**src/rtl/lfsr_scrambler_pkg.sv**
```systemverilog
`default_nettype none
// ============================================================================
//  Module   : lfsr_scrambler_pkg
//  Purpose  : Shared constants for the scrambler keystream generator:
//             FSM state encodings, register offsets relative to the block
//             base address, CTRL/STATUS field positions and default taps.
//  Ports    : none (package)
//  Revision : 1.0 - initial release
// ============================================================================
package lfsr_scrambler_pkg;

    // FSM state encodings (2-bit, also exposed in STATUS[1:0])
    localparam logic [1:0] c_ST_IDLE   = 2'd0;
    localparam logic [1:0] c_ST_RUN    = 2'd1;
    localparam logic [1:0] c_ST_RELOAD = 2'd2;

    // Register offsets from the base address. Seed words occupy
    // [c_OFF_SEED0, c_OFF_SEED0+nw), followed by CTRL and STATUS.
    localparam int c_OFF_SEED0 = 0;

    function automatic logic [11:0] off_ctrl(input int nw);
        return 12'(c_OFF_SEED0 + nw);
    endfunction

    function automatic logic [11:0] off_status(input int nw);
        return 12'(c_OFF_SEED0 + nw + 1);
    endfunction

    // CTRL field positions
    localparam int c_CTRL_RUN      = 0;
    localparam int c_CTRL_AUTO     = 1;
    localparam int c_CTRL_INTV_LSB = 16;

    // STATUS field positions
    localparam int c_STAT_FSM_LSB  = 0;
    localparam int c_STAT_LOCK     = 2;
    localparam int c_STAT_CNT_LSB  = 16;

    // Default feedback mask for the 96-bit primary scrambler polynomial
    localparam logic [95:0] c_DEF_TAPS = 96'h00020000_00000000_00028001;

endpackage
`default_nettype wire

```
**src/rtl/lfsr_multistep.sv**
```systemverilog
`default_nettype none
// ============================================================================
//  Module   : lfsr_multistep
//  Purpose  : Purely combinational STEPS-fold Galois LFSR advance.
//             One step: fb = s[W-1]; next = (s << 1) ^ (TAPS & {W{fb}}).
//  Ports    : state_in  [POLY_WIDTH] - current LFSR state
//             state_out [POLY_WIDTH] - state after STEPS single steps
//  Revision : 1.0 - initial release
// ============================================================================
module lfsr_multistep
    import lfsr_scrambler_pkg::*;
#(
    parameter int                    POLY_WIDTH = 96,
    parameter int                    STEPS      = 15,
    parameter logic [POLY_WIDTH-1:0] TAPS       = c_DEF_TAPS
) (
    input  logic [POLY_WIDTH-1:0] state_in,
    output logic [POLY_WIDTH-1:0] state_out
);

    logic [POLY_WIDTH-1:0] w_acc;

    // Unrolled by synthesis into a STEPS-deep XOR network.
    always_comb begin
        w_acc = state_in;
        for (int s = 0; s < STEPS; s++) begin
            w_acc = {w_acc[POLY_WIDTH-2:0], 1'b0} ^ (TAPS & {POLY_WIDTH{w_acc[POLY_WIDTH-1]}});
        end
    end

    assign state_out = w_acc;

endmodule
`default_nettype wire

```
**src/rtl/lfsr_scrambler_gen.sv**
```systemverilog
`default_nettype none
// ============================================================================
//  Module   : lfsr_scrambler_gen
//  Purpose  : Parametrised multi-step Galois LFSR keystream generator with a
//             register interface (seed shadow, CTRL, STATUS), ready/valid
//             keystream handshake, optional periodic auto-reseed and sticky
//             all-zero lock-up detection.
//  Ports    : clk, rst              - clock, async active-high reset
//             write, read, addr,
//             wdata, rdata          - register bus (rdata: 1-cycle latency)
//             out_ready, out_valid  - keystream handshake
//             bits_stream[OUT_BITS] - bits_stream[k] = state[POLY_WIDTH-1-k]
//             dout[POLY_WIDTH]      - current LFSR state
//             lockup                - sticky all-zero-state flag
//  Revision : 1.0 - initial release
// ============================================================================
module lfsr_scrambler_gen
    import lfsr_scrambler_pkg::*;
#(
    parameter int                    POLY_WIDTH = 96,
    parameter int                    STEPS      = 15,
    parameter int                    OUT_BITS   = 10,
    parameter logic [POLY_WIDTH-1:0] TAPS       = c_DEF_TAPS,
    parameter logic [11:0]           BASE_ADDR  = 12'h06a
) (
    input  logic                  clk,
    input  logic                  rst,
    input  logic                  write,
    input  logic                  read,
    input  logic [11:0]           addr,
    input  logic [31:0]           wdata,
    output logic [31:0]           rdata,
    input  logic                  out_ready,
    output logic                  out_valid,
    output logic [OUT_BITS-1:0]   bits_stream,
    output logic [POLY_WIDTH-1:0] dout,
    output logic                  lockup
);

    localparam int          c_NW         = POLY_WIDTH / 32;
    localparam logic [11:0] c_OFF_CTRL   = off_ctrl(c_NW);
    localparam logic [11:0] c_OFF_STATUS = off_status(c_NW);

    // ------------------------------------------------------------------
    // Registers
    // ------------------------------------------------------------------
    logic [POLY_WIDTH-1:0] r_state;
    logic [POLY_WIDTH-1:0] r_shadow;
    logic                  r_run;
    logic                  r_auto;
    logic [15:0]           r_intv;
    logic [15:0]           r_cnt;
    logic [1:0]            r_fsm;
    logic                  r_lockup;
    logic [31:0]           r_rdata;

    // ------------------------------------------------------------------
    // Address decode
    // ------------------------------------------------------------------
    logic [11:0] w_off;
    logic [11:0] w_seed_idx;
    logic        w_seed_hit;
    logic        w_ctrl_hit;
    logic        w_stat_hit;
    logic        w_seed_wr;
    logic        w_ctrl_wr;

    // Addresses below the base wrap to large offsets and so miss every range.
    assign w_off      = addr - BASE_ADDR;
    assign w_seed_idx = w_off - 12'(c_OFF_SEED0);
    assign w_seed_hit = (w_seed_idx < 12'(c_NW));
    assign w_ctrl_hit = (w_off == c_OFF_CTRL);
    assign w_stat_hit = (w_off == c_OFF_STATUS);
    assign w_seed_wr  = write & w_seed_hit;
    assign w_ctrl_wr  = write & w_ctrl_hit;

    // ------------------------------------------------------------------
    // Advance datapath and handshake
    // ------------------------------------------------------------------
    logic [POLY_WIDTH-1:0] w_adv_state;
    logic                  w_adv;
    logic [15:0]           w_cnt_inc;
    logic                  w_reload_hit;
    logic                  w_run_eff;
    logic [1:0]            w_fsm_nxt;

    lfsr_multistep #(
        .POLY_WIDTH (POLY_WIDTH),
        .STEPS      (STEPS),
        .TAPS       (TAPS)
    ) u_multistep (
        .state_in   (r_state),
        .state_out  (w_adv_state)
    );

    assign out_valid    = (r_fsm == c_ST_RUN) & ~r_lockup;
    assign w_adv        = out_valid & out_ready;
    assign w_cnt_inc    = r_cnt + 16'd1;
    assign w_reload_hit = w_adv & r_auto & (r_intv != 16'd0) & (w_cnt_inc == r_intv);

    // A run-bit write steers the very next FSM state, so run=1 written in
    // IDLE gives out_valid on the following cycle.
    assign w_run_eff    = w_ctrl_wr ? wdata[c_CTRL_RUN] : r_run;

    // ------------------------------------------------------------------
    // FSM
    // ------------------------------------------------------------------
    always_ff @(posedge clk or posedge rst) begin
        if (rst) begin
            r_fsm <= c_ST_IDLE;
        end else begin
            r_fsm <= w_fsm_nxt;
        end
    end

    always_comb begin
        w_fsm_nxt = r_fsm;
        case (r_fsm)
            c_ST_IDLE: begin
                if (w_run_eff) w_fsm_nxt = c_ST_RUN;
            end
            c_ST_RUN: begin
                if (!w_run_eff)        w_fsm_nxt = c_ST_IDLE;
                else if (w_reload_hit) w_fsm_nxt = c_ST_RELOAD;
            end
            c_ST_RELOAD: begin
                // The reload always completes; run only picks the exit.
                w_fsm_nxt = w_run_eff ? c_ST_RUN : c_ST_IDLE;
            end
            default: w_fsm_nxt = c_ST_IDLE;
        endcase
    end

    // ------------------------------------------------------------------
    // LFSR state and seed shadow
    // ------------------------------------------------------------------
    always_ff @(posedge clk or posedge rst) begin
        if (rst) begin
            r_state <= '0;
        end else if (r_fsm == c_ST_RELOAD) begin
            r_state <= r_shadow;
        end else begin
            if (w_adv) r_state <= w_adv_state;
            // Seed words load the live state in IDLE, and also while locked
            // up so a fresh seed can revive a stuck generator. Neither case
            // can coincide with an advance since out_valid is low then.
            if (w_seed_wr && ((r_fsm == c_ST_IDLE) || r_lockup)) begin
                for (int j = 0; j < c_NW; j++) begin
                    if (w_seed_idx == 12'(j)) r_state[32*j +: 32] <= wdata;
                end
            end
        end
    end

    always_ff @(posedge clk or posedge rst) begin
        if (rst) begin
            r_shadow <= '0;
        end else if (w_seed_wr) begin
            for (int j = 0; j < c_NW; j++) begin
                if (w_seed_idx == 12'(j)) r_shadow[32*j +: 32] <= wdata;
            end
        end
    end

    // ------------------------------------------------------------------
    // CTRL, advance counter, lock-up flag
    // ------------------------------------------------------------------
    always_ff @(posedge clk or posedge rst) begin
        if (rst) begin
            r_run  <= 1'b0;
            r_auto <= 1'b0;
            r_intv <= 16'd0;
        end else if (w_ctrl_wr) begin
            r_run  <= wdata[c_CTRL_RUN];
            r_auto <= wdata[c_CTRL_AUTO];
            r_intv <= wdata[c_CTRL_INTV_LSB +: 16];
        end
    end

    always_ff @(posedge clk or posedge rst) begin
        if (rst) begin
            r_cnt <= 16'd0;
        end else if (w_ctrl_wr || (w_fsm_nxt == c_ST_RELOAD) || (r_fsm == c_ST_RELOAD)) begin
            r_cnt <= 16'd0;
        end else if (w_adv) begin
            r_cnt <= w_cnt_inc;
        end
    end

    always_ff @(posedge clk or posedge rst) begin
        if (rst) begin
            r_lockup <= 1'b0;
        end else if (w_seed_wr) begin
            r_lockup <= 1'b0;
        end else if ((r_fsm == c_ST_RUN) && (r_state == '0)) begin
            r_lockup <= 1'b1;
        end
    end

    // ------------------------------------------------------------------
    // Register readback (one-cycle latency, held between reads)
    // ------------------------------------------------------------------
    logic [31:0] w_rd_mux;

    always_comb begin
        w_rd_mux = 32'd0;
        if (w_seed_hit) begin
            for (int j = 0; j < c_NW; j++) begin
                if (w_seed_idx == 12'(j)) w_rd_mux = r_shadow[32*j +: 32];
            end
        end else if (w_ctrl_hit) begin
            w_rd_mux[c_CTRL_RUN]            = r_run;
            w_rd_mux[c_CTRL_AUTO]           = r_auto;
            w_rd_mux[c_CTRL_INTV_LSB +: 16] = r_intv;
        end else if (w_stat_hit) begin
            w_rd_mux[c_STAT_FSM_LSB +: 2]   = r_fsm;
            w_rd_mux[c_STAT_LOCK]           = r_lockup;
            w_rd_mux[c_STAT_CNT_LSB +: 16]  = r_cnt;
        end
    end

    always_ff @(posedge clk or posedge rst) begin
        if (rst) begin
            r_rdata <= 32'd0;
        end else if (read) begin
            r_rdata <= w_rd_mux;
        end
    end

    // ------------------------------------------------------------------
    // Outputs
    // ------------------------------------------------------------------
    for (genvar k = 0; k < OUT_BITS; k++) begin : g_bits
        assign bits_stream[k] = r_state[POLY_WIDTH-1-k];
    end

    assign dout   = r_state;
    assign lockup = r_lockup;
    assign rdata  = r_rdata;

endmodule
`default_nettype wire

```
**config.mk**
```make
export PLATFORM = ihp-sg13g2
export DESIGN_NAME = lfsr_scrambler_gen
export DESIGN_NICKNAME = d
export VERILOG_FILES = /design/src/rtl/lfsr_scrambler_pkg.sv /design/src/rtl/lfsr_multistep.sv /design/src/rtl/lfsr_scrambler_gen.sv
export SDC_FILE = /design/constraint.sdc
export NUM_CORES = 1
export LEC_CHECK = 0
export ABC_AREA = 1
export BUFFER_PORTS_ARGS = -buffer_cell sg13g2_buf_1
export CAP_MARGIN = 20
export CORE_MARGIN = 17
export CORE_UTILIZATION = 51
export CTS_BUF_LIST = sg13g2_buf_8
export DETAILED_ROUTE_END_ITERATION = 6
export HOLD_SLACK_MARGIN = 0.03
export PLACE_DENSITY = 0.81
export SYNTH_ARGS = -nofsm -noshare
export SYNTH_HDL_FRONTEND = slang
export SYNTH_HIERARCHICAL = 1
export SYNTH_SLANG_ARGS = --single-unit
```
**constraint.sdc**
```tcl
create_clock -name clk -period 12.2 [get_ports clk]
set_input_delay 2.44 -clock clk [delete_from_list [all_inputs] [get_ports clk]]
set_output_delay 2.44 -clock clk [all_outputs]
set_load 0.02 [all_outputs]
```
==> results.cfg, run 1 <==
[setup_path]
crit_family = simple AND/OR/NAND/NOR gates
rr_worst_depth = 15
slowest_delay_ns = 0.40
reg2reg_slack_ns = 9.64
critPathKind = in -> reg
critPathBufInv = 6
crit_slowest_cell = nand3_1
cp_max_fo = 8
worstPathCellList = buf_1 > o21ai_1 > inv_1 > nand2_1 > nand2_1 > nor3_1 > nand4_1 > nor2_1 > nand3_1 > nand2_1 > inv_1 > buf_1 > buf_1 > buf_1 > nand2_1 > nand3_1
worstReg2RegEnd = r_cnt[6]
cp_num_cells = 16
worstPathArrival_ns = 4.79
crit_required_ns = 12.37
r2r-start = r_cnt[0]
cp-end-kind = flip-flop
startpoint_type = input port

[yosys]
syn_area_per_cell_um2 = 14.1
yosys_warnings = 4
synthesis.nets = 1893
seq_area_frac_synth_pct = 49.3
post-synth-top-area-fraction_pct = 49.3
synthTopCellsByArea = dfrbpq_1 49%, nand2_1 14%, o21ai_1 7.8%
synthXorXnorAreaFrac_pct = 2.86
ys_ff_latch = 261
syn_area_mm2 = 0.0259
post-synth-top-area-cell = dfrbpq_1
synth_compound_area_share_pct = 14.6
synth_comb_area_leader = simple AND/OR/NAND/NOR gates
synth.area.mux_share_pct = 0
synth_cell_types = 27
synth-simple-area-share_pct = 24.4
synthCells = 1844

[sta]
fanout_violations = 0
fmax_mhz = 216
post-route-period-util_pct = 37.9
hold_viol = 0
slew_violations = 0
holdWs_ns = 0.291
layout_min_cycle_time_ns = 4.63
slew_headroom_pct = 78.0
tns_ns = 0
finalWorstSetupSlack_ns = 7.57
rsz0062_at_grt = no
finalSetupViolations = 0
tightest_slew_ns = 0.551
clock_skew_ns = 0.0145

[clock_tree]
hold_buffers = 0
cts_tree = done
clk_pin_slew_worst_paths_ns = 0.03
clkSinkCount = 261
htree_levels = 3
cts_root_buf = buf_8
clock_latency_ns = 0.29
cts_buffer_depth = 3
cts_made_buffers = 42
postCtsSetupBuffers = 0
post_cts_resized = 0

[worst_hold_path]
holdPathStages = 2
hold_class = reg -> reg
hold_end = rdata[26]
hold_start = rdata[26]

[job]
drv_cap = 0

[grt]
grt_pass1_wl_um = 109000
metal3_usage_pct = 24.3
grt_max_degree = 9
grt.overflow.total = 0
grt_usage_pct = 14.2
busiest_layer = Metal2
grtUsagemetal4_pct = 1.15
grt_pass1_vias = 13700
use_metal2_pct = 32.2
antenna_found_initial = 0

[die]
die_w_um = 259
n_tap_cell = 0
pin_count = 189
fp-row-count = 59
die_area_mm2 = 0.0673
die_y_um = 259
initial_core_util_pct = 51.6
core_area_mm2 = 0.0502

[detailed_routing]
drt_iter0_drc = 1394
ant_nets = 0
wl_um = 75200
drt-vias-per-instance = 6.95
via_count = 14500
drc = 0
wire_per_inst_um = 35.9
firstDrtPassIters = 5

[cells_and_area]
drive_gt1_share_pct = 3.20
areaGrowthSynthToFinish_pct = 9.85
utilization_pct = 56.7
antenna_cells = 0
finish.net_count = 2135

[placed_design]
port_buffers = 188
dp_slack_ns = 7.36
place_hpwl_um = 61000
place.gp.congestion = 0.605

[pwr]
p_per_area_mw_per_mm2 = 59.8
leakagePower_uw = 1.49
power_uw = 1700
ir_worst_vdd_v = 0.00228

[status]
status = finished, final reports clean
-- Yosys cell counts (all sizes together) --
| cell | number |
|---|---|
| nand2 | 504 |
| dfrbpq | 261 |
| o21ai | 222 |
| buf | 180 |
| inv | 167 |
| nand3 | 122 |
| nor2 | 77 |
| a22oi | 75 |
| a21oi | 57 |
| nor3 | 35 |
| a221oi | 30 |
| xnor2 | 29 |
| nor4 | 22 |
| xor2 | 22 |
| nand4 | 13 |
| nand2b | 12 |
| nor2b | 8 |
| and2 | 4 |
| nand3b | 2 |
| a21o | 1 |
| and3 | 1 |
-- flip-flops by register name, summed over array words and instances (netlist names) --
register	cells
rdata	32
r_fsm	2
r_auto	1
r_shadow	96
r_intv	16
lockup	1
dout	96
r_cnt	16
r_run	1
-- cells by family after synthesis --
kind of cell,count (synthesis)
compound gates,385
flops,261
xor+xnor,51
simple gates,800
buf+inv,347
-- how the worst max path moves through the flow --
stage | from | to | slack (ns)
2_1_floorplan | rst | dout[0] | 5.14
3_3_place_gp | addr[1] | dout[90] | 7.46
3_5_place_dp | addr[1] | dout[90] | 7.36
4_1_cts | addr[1] | dout[90] | 7.68
5_1_grt | addr[1] | dout[93] | 7.43
6_report | addr[1] | dout[90] | 7.57
-- worst min-delay path: cells and delay by family, from the launching register on --
kind | cells | cell delay (ns)
flip-flops | 1 | 0.17
AND/OR/NAND/NOR | 1 | 0.04
AO/OA/AOI/OAI | 1 | 0.04
-- layout make-up --
cell class	count	area, um2
fill	2769	21700
inverter	167	925
clock buffer	49	1160
multi-input combinational	1236	10900
timing repair buffer	378	2740
clock inverter	2	12.7
sequential	261	12800
-- cell usage in the layout (no fill, tap or decap), drive strengths merged, types with 29 or more instances in the layout --
cell type	synthesis	final
a22oi	75	75
nor2	77	77
nand3	122	122
a21oi	57	57
o21ai	222	222
xnor2	29	29
nor3	35	35
buf	180	427
inv	167	169
a221oi	30	30
nand2	504	504
dfrbpq	261	261
-- per-layer routing --
| metal | wire length (um) | share of wire (%) |
|---|---|---|
| Metal2 | 31900 | 42 |
| Metal5 | 682 | 0.91 |
| Metal4 | 6620 | 8.8 |
| Metal3 | 36000 | 48 |
-- where the power goes --
group          internal (uW)  total, uW  switching [uW]
clock network            296        527             229
registers               1110       1120            5.21
logic                   12.9       57.4            44.3
-- per-stage QoR --
stage / instance area, um2 / instances
finish: 28500 / 2093
global route: 28500 / 2093
CTS: 28500 / 2093
detailed placement: 27300 / 2042
global placement: 27300 / 2042
floorplan: 25900 / 1844
No activity file was read; power rests on OpenSTA's default activity.
==> run 2, diff against run 1 <==
==> constraint.sdc (replaced) <==
create_clock -name clk -period 4.8 [get_ports clk]
set_input_delay 0.96 -clock clk [delete_from_list [all_inputs] [get_ports clk]]
set_output_delay 0.96 -clock clk [all_outputs]
set_load 0.02 [all_outputs]
==> run 2 against run 1 <==
  * Combinational power grew to 2.5 times the previous value
  * Highest routed layer unchanged
  * Clock power grew to 2.6 times the previous value
  * Hold slack lost 0.0018 ns
  * Largest power group unchanged
  * Sequential share of layout area about the same
==> results.cfg, run 2 (same netlist as run 1, synthesis figures left out) <==
[setup_path]
startpoint_type = input port
cp-end-kind = flip-flop
r2r-start = r_fsm[0]
cp_max_fo = 8
startpoint = addr[1]
critPathKind = in -> reg
rr_worst_depth = 12
worstReg2RegEnd = dout[29]
crit_required_ns = 4.97
reg2reg_slack_ns = 2.43
crit_end = dout[51]
worstPathArrival_ns = 3.55

[die]
initial_core_util_pct = 51.6
fp-row-count = 59
core_area_mm2 = 0.0502
die_area_mm2 = 0.0673
pin_count = 189
die_y_um = 259
die_w_um = 259
n_tap_cell = 0

[sta]
layout_min_cycle_time_ns = 3.38
slew_violations = 0
fanout_violations = 0
tns_ns = 0
post-route-period-util_pct = 70.5
rsz0062_at_grt = no
slew_headroom_pct = 74.9
hold_viol = 0
finalSetupViolations = 0
fmax_mhz = 295
tightest_slew_ns = 0.629
clock_skew_ns = 0.0146

[pwr]
p_sw_uw = 712
power_frac_comb_pct = 3.4
swShare_pct = 16.4
leakagePower_uw = 1.48
p_clk_share_pct = 31.2
power.internal_uw = 3630
ir_worst_vdd_v = 0.00404
p_per_area_mw_per_mm2 = 152
pwr-share-seq_pct = 65.4

[detailed_routing]
drc = 0
wl_metal3_um = 35900
firstDrtPassIters = 5
via_count = 14600
wire_per_inst_um = 35.8
routed.top_layer = Metal5
wl_um = 74900
drt_iter0_drc = 1532
drt-vias-per-instance = 7.00
ant_nets = 0
metal4_length_um = 7030
wl_metal2_um = 31500

[cells_and_area]
layout_commonest_cell = nand2_1
finish.net_count = 2136
antenna_cells = 0
areaGrowthSynthToFinish_pct = 9.93
nFillCells = 2776
finalInstanceArea_mm2 = 0.0285
drive_gt1_share_pct = 3.25
most-common-layout-cells = 501 x nand2_1, 379 x buf_1, 261 x dfrbpq_1

[worst_hold_path]
hold_class = reg -> reg
holdPathStages = 2

[clock_tree]
cts_root_buf = buf_8
clkSinkCount = 261
hold_buffers = 0
postCtsSetupBuffers = 0
clk_pin_slew_worst_paths_ns = 0.03
cts_tree = done
post_cts_resized = 0
htree_levels = 3
cts_buffer_depth = 3
clock_latency_ns = 0.29
cts_made_buffers = 42

[grt]
grt.overflow.total = 0
grt_pass1_vias = 13600
antenna_found_initial = 0
grt_pass1_wl_um = 109000
grt_usage_pct = 14.2
grt_max_degree = 9

[placed_design]
dpl-instance-area_mm2 = 0.0273
place.gp.congestion = 0.624
port_buffers = 188
place_hpwl_um = 61000

[job]
drv_cap = 0

[status]
status = finished, final reports clean
==> run 2: layout make-up <==
type / count / area [um2] / area share [%]
clock buffer: 50 / 1180 / 4.14
inverter: 167 / 927 / 3.25
timing repair buffer: 379 / 2750 / 9.65
multi-input combinational: 1236 / 10900 / 38.1
sequential: 261 / 12800 / 44.9
==> run 2: power by group through the flow <==
stage               logic (uW)  clock network, uW  registers (uW)
floorplan                 59.6                  0            2890
global placement           140                  0            2870
detailed placement         142                  0            2870
CTS                        143               1330            2840
global route               156               1410            2840
finish                     145               1350            2840
==> run 2: metrics by stage <==
step                      power (uW)  hold WS (ns)  setup WS, ns  cells  utilization [%]
after floorplan                 2950         0.278          1.40   1844                -
after global placement          3010         0.282          1.40   2043             54.4
after detailed placement        3010         0.286          1.27   2043             54.4
after CTS                       4320         0.295          1.56   2093             56.8
after global routing            4410         0.304          1.29   2093             56.8
final                           4340         0.289          1.42   2093             56.8
==> run 2: metal layers <==
layer	vias to the layer above	track usage, %
Metal5	-	0.0960
Metal2	6792	32.4
Metal1	6773	-
Metal3	1023	24.2
Metal4	54	0.969
==> run 2: worst min-delay path by stage <==
| stage | start | to | slack (ns) |
|---|---|---|---|
| after floorplan | r_auto | r_auto | 0.28 |
| after global placement | rdata[23] | rdata[23] | 0.28 |
| after detailed placement | rdata[23] | rdata[23] | 0.29 |
| after CTS | rdata[23] | rdata[23] | 0.30 |
| after global routing | rdata[23] | rdata[23] | 0.30 |
| final | rdata[23] | rdata[23] | 0.29 |
==> run 2: worst max-delay path: stages <==
cell,delay [ns]
buf_1,0.12
inv_1,0.10
o21ai_1,0.08
nor3_1,0.47
nor2b_1,0.28
nand2_1,0.25
nor2_1,0.33
nor2_1,0.27
inv_1,0.20
buf_1,0.20
buf_1,0.20
o21ai_1,0.09
